## src/rtl/res_drain.sv

```systemverilog
// res_drain: streams num_rows accumulators from the result BRAM, requantizes each to int8 and emits them over valid/ready.
// Optional build macro RES_DRAIN_RELU_EN enables the ReLU clamp. Latency: rd_en to out_valid is 3 cycles; reads are credit-throttled so the FIFO never overflows.

// Small generic FIFO; registered output, same-cycle write+read legal when full.
module res_drain_fifo #(
    parameter int WIDTH = 9,
    parameter int DEPTH = 4,
    localparam int CW   = $clog2(DEPTH + 1),
    localparam int PW   = $clog2(DEPTH)
) (
    input  logic             clk,
    input  logic             rst_n,
    input  logic             wr_vld_i,
    input  logic [WIDTH-1:0] wr_dat_i,
    output logic             rd_vld_o,
    input  logic             rd_rdy_i,
    output logic [WIDTH-1:0] rd_dat_o,
    output logic [CW-1:0]    cnt_o
);
    logic [WIDTH-1:0] mem_q [DEPTH];
    logic [PW-1:0]    wr_ptr_q, rd_ptr_q;
    logic [CW-1:0]    cnt_q;
    logic             wr_en, rd_en;

    function automatic logic [PW-1:0] next_ptr(input logic [PW-1:0] p);
        return (p == PW'(DEPTH - 1)) ? '0 : p + PW'(1);
    endfunction

    assign rd_en    = rd_rdy_i && (cnt_q != '0);
    assign wr_en    = wr_vld_i && ((cnt_q != CW'(DEPTH)) || rd_en);
    assign rd_vld_o = (cnt_q != '0);
    assign rd_dat_o = mem_q[rd_ptr_q];
    assign cnt_o    = cnt_q;

    always_ff @(posedge clk or negedge rst_n) begin
        if (!rst_n) begin
            for (int i = 0; i < DEPTH; i++) mem_q[i] <= '0;
            wr_ptr_q <= '0;
            rd_ptr_q <= '0;
            cnt_q    <= '0;
        end else begin
            if (wr_en) begin
                mem_q[wr_ptr_q] <= wr_dat_i;
                wr_ptr_q        <= next_ptr(wr_ptr_q);
            end
            if (rd_en) rd_ptr_q <= next_ptr(rd_ptr_q);
            case ({wr_en, rd_en})
                2'b10:   cnt_q <= cnt_q + CW'(1);
                2'b01:   cnt_q <= cnt_q - CW'(1);
                default: cnt_q <= cnt_q;
            endcase
        end
    end
endmodule

module res_drain #(
    parameter int DATA_WIDTH  = 32,
    parameter int ADDR_WIDTH  = 10,
    parameter int OUT_WIDTH   = 8,
    parameter int SCALE_WIDTH = 16,
    parameter int FIFO_DEPTH  = 4
) (
    input  logic                   clk,
    input  logic                   rst_n,
    input  logic                   start,
    input  logic [ADDR_WIDTH:0]    num_rows,
    input  logic [SCALE_WIDTH-1:0] scale,
    input  logic [5:0]             shift,
    input  logic                   relu_en,
    output logic                   busy,
    output logic                   done,
    output logic                   rd_en,
    output logic [ADDR_WIDTH-1:0]  rd_addr,
    input  logic [DATA_WIDTH-1:0]  rd_data,
    output logic                   out_valid,
    input  logic                   out_ready,
    output logic [OUT_WIDTH-1:0]   out_data,
    output logic                   out_last
);
    localparam int PW = DATA_WIDTH + SCALE_WIDTH;
    localparam int CW = $clog2(FIFO_DEPTH + 1);
    localparam logic [5:0]           SHIFT_MAX = 6'(PW - 1);
    localparam logic [ADDR_WIDTH:0]  ONE       = (ADDR_WIDTH + 1)'(1);
    localparam logic signed [PW:0]   EONE      = (PW + 1)'(1);
    localparam logic signed [PW:0]   SAT_MAX   = (EONE <<< (OUT_WIDTH - 1)) - EONE;
    localparam logic signed [PW:0]   SAT_MIN   = -(EONE <<< (OUT_WIDTH - 1));

    typedef enum logic [1:0] {IDLE, ISSUE, DRAIN, DONE} state_t;

    state_t                 state_q, state_d;
    logic [ADDR_WIDTH:0]    rows_q, rows_d;
    logic [ADDR_WIDTH:0]    cnt_q, cnt_d;
    logic [SCALE_WIDTH-1:0] scale_q, scale_d;
    logic [5:0]             shift_q, shift_d;
    logic                   s1_vld_q, s1_last_q;
    logic                   s2_vld_q, s2_last_q;
    logic signed [PW-1:0]   prod_q, prod_d;
    logic signed [PW-1:0]   a_ext, b_ext;
    logic signed [PW:0]     rnd, sum, shifted;
    logic [OUT_WIDTH-1:0]   res;
    logic [CW-1:0]          fifo_cnt;
    logic [CW:0]            inflight;
    logic                   credit_ok, last_issue, hs_last;

`ifdef RES_DRAIN_RELU_EN
    logic relu_q, relu_d;
`else
    logic unused_relu;
    assign unused_relu = relu_en;
`endif

    // Occupancy counts reads already issued but not yet in the FIFO.
    assign inflight   = (CW + 1)'(fifo_cnt) + (CW + 1)'(s1_vld_q) + (CW + 1)'(s2_vld_q);
    assign credit_ok  = inflight < (CW + 1)'(FIFO_DEPTH);
    assign last_issue = (cnt_q + ONE) == rows_q;
    assign hs_last    = out_valid && out_ready && out_last;

    always_comb begin
        state_d = state_q;
        rows_d  = rows_q;
        cnt_d   = cnt_q;
        scale_d = scale_q;
        shift_d = shift_q;
`ifdef RES_DRAIN_RELU_EN
        relu_d  = relu_q;
`endif
        rd_en   = 1'b0;
        case (state_q)
            IDLE: begin
                if (start) begin
                    rows_d  = num_rows;
                    scale_d = scale;
                    shift_d = (shift > SHIFT_MAX) ? SHIFT_MAX : shift;
`ifdef RES_DRAIN_RELU_EN
                    relu_d  = relu_en;
`endif
                    cnt_d   = '0;
                    state_d = (num_rows == '0) ? DONE : ISSUE;
                end
            end
            ISSUE: begin
                if (credit_ok) begin
                    rd_en = 1'b1;
                    cnt_d = cnt_q + ONE;
                    if (last_issue) state_d = DRAIN;
                end
            end
            DRAIN:   if (hs_last) state_d = DONE;
            DONE:    state_d = IDLE;
            default: state_d = IDLE;
        endcase
    end

    assign busy    = (state_q != IDLE);
    assign done    = (state_q == DONE);
    assign rd_addr = cnt_q[ADDR_WIDTH-1:0];

    assign a_ext  = PW'($signed(rd_data));
    assign b_ext  = PW'($signed({1'b0, scale_q}));
    assign prod_d = a_ext * b_ext;

    // One extra bit keeps the rounding add from overflowing near full-scale products.
    always_comb begin
        rnd = '0;
        if (shift_q != 6'd0) rnd = EONE <<< (shift_q - 6'd1);
        sum     = {prod_q[PW-1], prod_q} + rnd;
        shifted = sum >>> shift_q;
`ifdef RES_DRAIN_RELU_EN
        if (relu_q && (shifted < 0)) shifted = '0;
`endif
        if (shifted > SAT_MAX)      res = SAT_MAX[OUT_WIDTH-1:0];
        else if (shifted < SAT_MIN) res = SAT_MIN[OUT_WIDTH-1:0];
        else                        res = shifted[OUT_WIDTH-1:0];
    end

    always_ff @(posedge clk or negedge rst_n) begin
        if (!rst_n) begin
            state_q   <= IDLE;
            rows_q    <= '0;
            cnt_q     <= '0;
            scale_q   <= '0;
            shift_q   <= '0;
`ifdef RES_DRAIN_RELU_EN
            relu_q    <= 1'b0;
`endif
            s1_vld_q  <= 1'b0;
            s1_last_q <= 1'b0;
            s2_vld_q  <= 1'b0;
            s2_last_q <= 1'b0;
            prod_q    <= '0;
        end else begin
            state_q   <= state_d;
            rows_q    <= rows_d;
            cnt_q     <= cnt_d;
            scale_q   <= scale_d;
            shift_q   <= shift_d;
`ifdef RES_DRAIN_RELU_EN
            relu_q    <= relu_d;
`endif
            s1_vld_q  <= rd_en;
            s1_last_q <= rd_en && last_issue;
            s2_vld_q  <= s1_vld_q;
            s2_last_q <= s1_last_q;
            if (s1_vld_q) prod_q <= prod_d;
        end
    end

    res_drain_fifo #(
        .WIDTH (OUT_WIDTH + 1),
        .DEPTH (FIFO_DEPTH)
    ) u_fifo (
        .clk      (clk),
        .rst_n    (rst_n),
        .wr_vld_i (s2_vld_q),
        .wr_dat_i ({s2_last_q, res}),
        .rd_vld_o (out_valid),
        .rd_rdy_i (out_ready),
        .rd_dat_o ({out_last, out_data}),
        .cnt_o    (fifo_cnt)
    );
endmodule

```

## config.mk

```make
export PLATFORM = asap7
export DESIGN_NAME = res_drain
export DESIGN_NICKNAME = d
export VERILOG_FILES = /design/src/rtl/res_drain.sv
export SDC_FILE = /design/constraint.sdc
export NUM_CORES = 2
export LEC_CHECK = 0
export BUFFER_PORTS_ARGS = -buffer_cell BUFx2_ASAP7_75t_R
export CAP_MARGIN = 20
export CORE_ASPECT_RATIO = 1.1
export CORE_MARGIN = 1
export CORE_UTILIZATION = 64
export CORNER = TC
export DETAILED_ROUTE_END_ITERATION = 16
export PLACE_DENSITY = 0.94
export SYNTH_ARGS = -nofsm -noshare
export SYNTH_HDL_FRONTEND = slang
export SYNTH_HIERARCHICAL = 1
export SYNTH_MINIMUM_KEEP_SIZE = 0
export SYNTH_SLANG_ARGS = --single-unit
```

## constraint.sdc

```tcl
# times in ps, capacitances in fF
create_clock -name clk -period 1800 [get_ports clk]
set_input_delay 90 -clock clk [delete_from_list [all_inputs] [get_ports clk]]
set_output_delay 90 -clock clk [all_outputs]
set_load 5 [all_outputs]
```

==> metrics.md <==
| Metric | Value |
|---|---|
| Clock sinks | around 140 |
| Worst Path Max Fanout | 34 |
| Post-Route Utilization | between 60% and 70% |
| Cells after Synth | approximately 4.6k |
| CP Class | flop to flop |
| Nets | 5154 |
| Seq/Total Area, Yosys | about a tenth |
| Worst slew pin tran | approximately 270 ps |
| Die H | 31.7 um |
| H-tree Lvls | 4 |
| PortBufs | 91 |
| Final setup violation count | 0 |
| Core Rows | between 100 and 150 |
| Power Dens Cells | 1070 mW/mm2 |
| Later-pin clock latency in the skew report | 90 ps |
| CORE AREA | between 700 and 800 um2 |
| Fmax achieved | about 0.83 GHz |
| Reg2reg path depth | 24 |
| Final period utilization | 66.6% |
| Reg-to-Reg Start | scale_q[2] |
| CTS tree | built |
| DR vias/cell | between 8 and 9 |
| Largest net degree at the start of global routing | 83 |
| Fillers | 3298 |
| Post-Syn Area | between 500 and 600 um2 |
| Total Neg Setup Slack | 0 ps |
| Clock slew at reported path FFs | ~14 ps |
| Crit end category | flop |
| Iter 0 DRT Violations | 1172 |
| Status | finished clean |
| Post-CTS Setup Inserts | 0 |
| Worst setup SP type | flop |
| # diodes | 0 |
| DP Area | just over 500 um2 |
| GR Util All Layers | 16.4% |
| Max clock buf depth | 2 |
| Final instance area | roughly 520 um2 |
| Post-CTS sizing | 0 |
| IR drop worst, VDD | approximately 1600 uV |
| Initial core utilization | between 60% and 70% |
| Most common cell after layout, fill and taps aside | INVx1 |
| IO Pins | 93 |
| Setup crit start | scale_q[2] |
| CTS Hold Bufs | 0 |
| Setup Skew | about 15 ps |
| Final WL | 12500 um |
| Antenna viol nets, final | 0 |
| Netlist cell types | 55 |
| Final Total Pwr | approximately 0.56 mW |
| Worst EP required | roughly 1900 ps |
| Static leakage | roughly 550 nW |
| FF+latch area | roughly 53 um2 |
| Hold Vio Cnt, Final | 0 |
| Mean Syn Cell Area | between 0.1 and 0.15 um2 |
| Worst Hold Slack | just under 20 ps |
| Crit path to | prod_q[45] |
| Clock root buffer | BUFx8 |
| GR Overflow Total | 0 |
| DP HPWL | roughly 9600 um |
| Worst reg-to-reg setup slack | about 600 ps |
| Share of cells above drive strength 1 | between 30% and 40% |
| Vias in the first global route | 38.6k |
| Die ar. | roughly 920 um2 |
| Asr flop ratio synth | 100% |
| TritonCTS buffer count | 17 |
| DRC viols | 0 |
| Final Critical Period | 1199 ps |
| TritonRoute pass-1 iters | 5 |
| Slew headroom | between 10% and 20% |
| Predominant post-synthesis flop cell | DFFASRHQNx1 |
| Fin. max-slew vios | 0 |
| Worst hold path class | input port to asynchronous set/reset pin |
| Most frequent cells in the layout | INVx1, AND2x2, FAx1 |
| R2R Path End | prod_q[45] |
| WP data arrival | 1272 ps |
| First-pass GRT wire length | approximately 20000 um |
| Die width | 29.0 um |
| Area Growth Syn to Fin | 1.88% |
| Multi-input gate area | 393 um2 |
| Routed vias | 40.7k |
| Average wire per cell in the routed design | between 2 and 3 um |
| Placer Congestion | between 0.6 and 0.7 |
| #FFs+latches synth | between 100 and 150 |
| Synth warn | 33 |
| Max-Cap Viols | 0 |
| RSZ-0062 raised after global routing | false |
==> through the flow <==
step	setup WS (ps)	cells
3_5_place_dp	625	4869
6_report	601	4901
4_1_cts	613	4901
2_1_floorplan	762	4755
5_1_grt	574	4901
3_3_place_gp	653	4869
==> cells in the mapped netlist, types with 5 or more instances <==
| master | number | share of area [%] |
|---|---|---|
| INVx1 | 974 | 8.3 |
| AND2x2 | 620 | 11 |
| FAx1 | 469 | 19 |
| BUFx2 | 249 | 3.5 |
| NAND2x1 | 248 | 4.2 |
| AO21x1 | 247 | 4.2 |
| XNOR2x2 | 185 | 5.8 |
| OA21x2 | 171 | 3.4 |
| AND3x1 | 146 | 2.5 |
| DFFASRHQNx1 | 141 | 10 |
| OA211x2 | 124 | 2.8 |
| OR2x2 | 107 | 1.8 |
| OR3x1 | 102 | 1.7 |
| NOR2x1 | 82 | 1.4 |
| XOR2x2 | 77 | 2.4 |
| OAI21x1 | 73 | 1.7 |
| MAJx2 | 66 | 1.7 |
| AND4x1 | 65 | 1.3 |
| AOI21x1 | 49 | 1.1 |
| AO221x1 | 47 | 1.3 |
| OR4x1 | 44 | 0.88 |
| AND5x1 | 42 | 0.96 |
| OR5x1 | 32 | 0.73 |
| AOI211x1 | 31 | 1.1 |
| AO211x2 | 22 | 1.0 |
| AO31x2 | 21 | 0.96 |
| NAND3x1 | 19 | 0.60 |
| AO32x1 | 18 | 0.41 |
| OA31x2 | 17 | 0.73 |
| BUFx3 | 15 | 0.26 |
| AOI221x1 | 12 | 0.48 |
| BUFx6f | 12 | 0.34 |
| AO22x1 | 11 | 0.28 |
| NOR3x1 | 10 | 0.31 |
| AO222x2 | 7 | 0.24 |
| AOI22x1 | 5 | 0.14 |
| OA222x2 | 5 | 0.17 |
| OA22x2 | 5 | 0.14 |
| OR4x2 | 5 | 0.11 |
==> power by group <==
| group | total [mW] | internal, mW | switching, mW |
|---|---|---|---|
| clock | 0.123 | 0.0721 | 0.0505 |
| combinational | 0.300 | 0.136 | 0.163 |
| sequential | 0.137 | 0.107 | 0.0300 |
==> flip-flops by register name (all words and copies together), names as in the netlist <==
signal           cells
prod_q              48
u_fifo/mem_q        36
scale_q             16
cnt_q               11
rows_q              11
shift_q              6
u_fifo/cnt_o         3
state_q              2
u_fifo/rd_ptr_q      2
u_fifo/wr_ptr_q      2
s1_last_q            1
s1_vld_q             1
s2_last_q            1
s2_vld_q             1
==> worst min path at each step <==
stage / slack (ps) / to / startpoint
after floorplan: 47 / s2_last_q / s1_last_q
after global placement: 48 / s2_last_q / s1_last_q
after detailed placement: 48 / s2_last_q / s1_last_q
after CTS: 14 / rows_q[2] / num_rows[2]
after global routing: 20 / prod_q[46] / rst_n
final: 19 / prod_q[46] / rst_n
==> worst max-delay path, cell delays in order, from the launching register on <==
cell         delay [ps]
DFFASRHQNx1          76
INVx1               123
AND2x2               47
FAx1                 42
INVx1                18
FAx1                 42
INVx1                19
FAx1                 68
XOR2x2               49
FAx1                 46
INVx1                22
FAx1                146
AND3x1               41
AND4x1               18
OR5x1                56
AO32x1               36
AO31x2               26
OA21x2               26
OA211x2              42
OA211x2              39
OA211x2              39
AO221x1              35
OA211x2              42
OR4x1                39
OA211x2              37
==> area by class of cell <==
type,count,share of cell area (%)
Multi-Input combinational cell,3213,75.4
Sequential cell,141,10.2
Inverter,978,8.22
Timing Repair Buffer,123,1.87
Tap cell,273,1.53
Tie cell,141,1.18
Clock buffer,19,1.09
Clock inverter,13,0.439
==> cell families (layout without fill, tap and decap cells) <==
logic type                 after synthesis  count (layout)  share of synthesized area, %
xor gates and xnor gates               263             263                          8.24
other                                    2             141                        0.0171
AOI/OAI and AO/OA                      879             879                          20.6
adders and majority gates              535             535                          20.4
and+or+nand+nor                       1536            1536                          27.6
buffers and inverters                 1260            1133                          12.7
DFF                                    141             141                          10.4
==> layer usage <==
layer / global-route usage [%] / routed length, um
M2: 33.7 / 3090
M3: 36.6 / 6690
M4: 3.75 / 1990
M5: 5.43 / 667
M6: 0 / 22
M7: 0.0424 / 2
(Power assumes the default switching activity.)
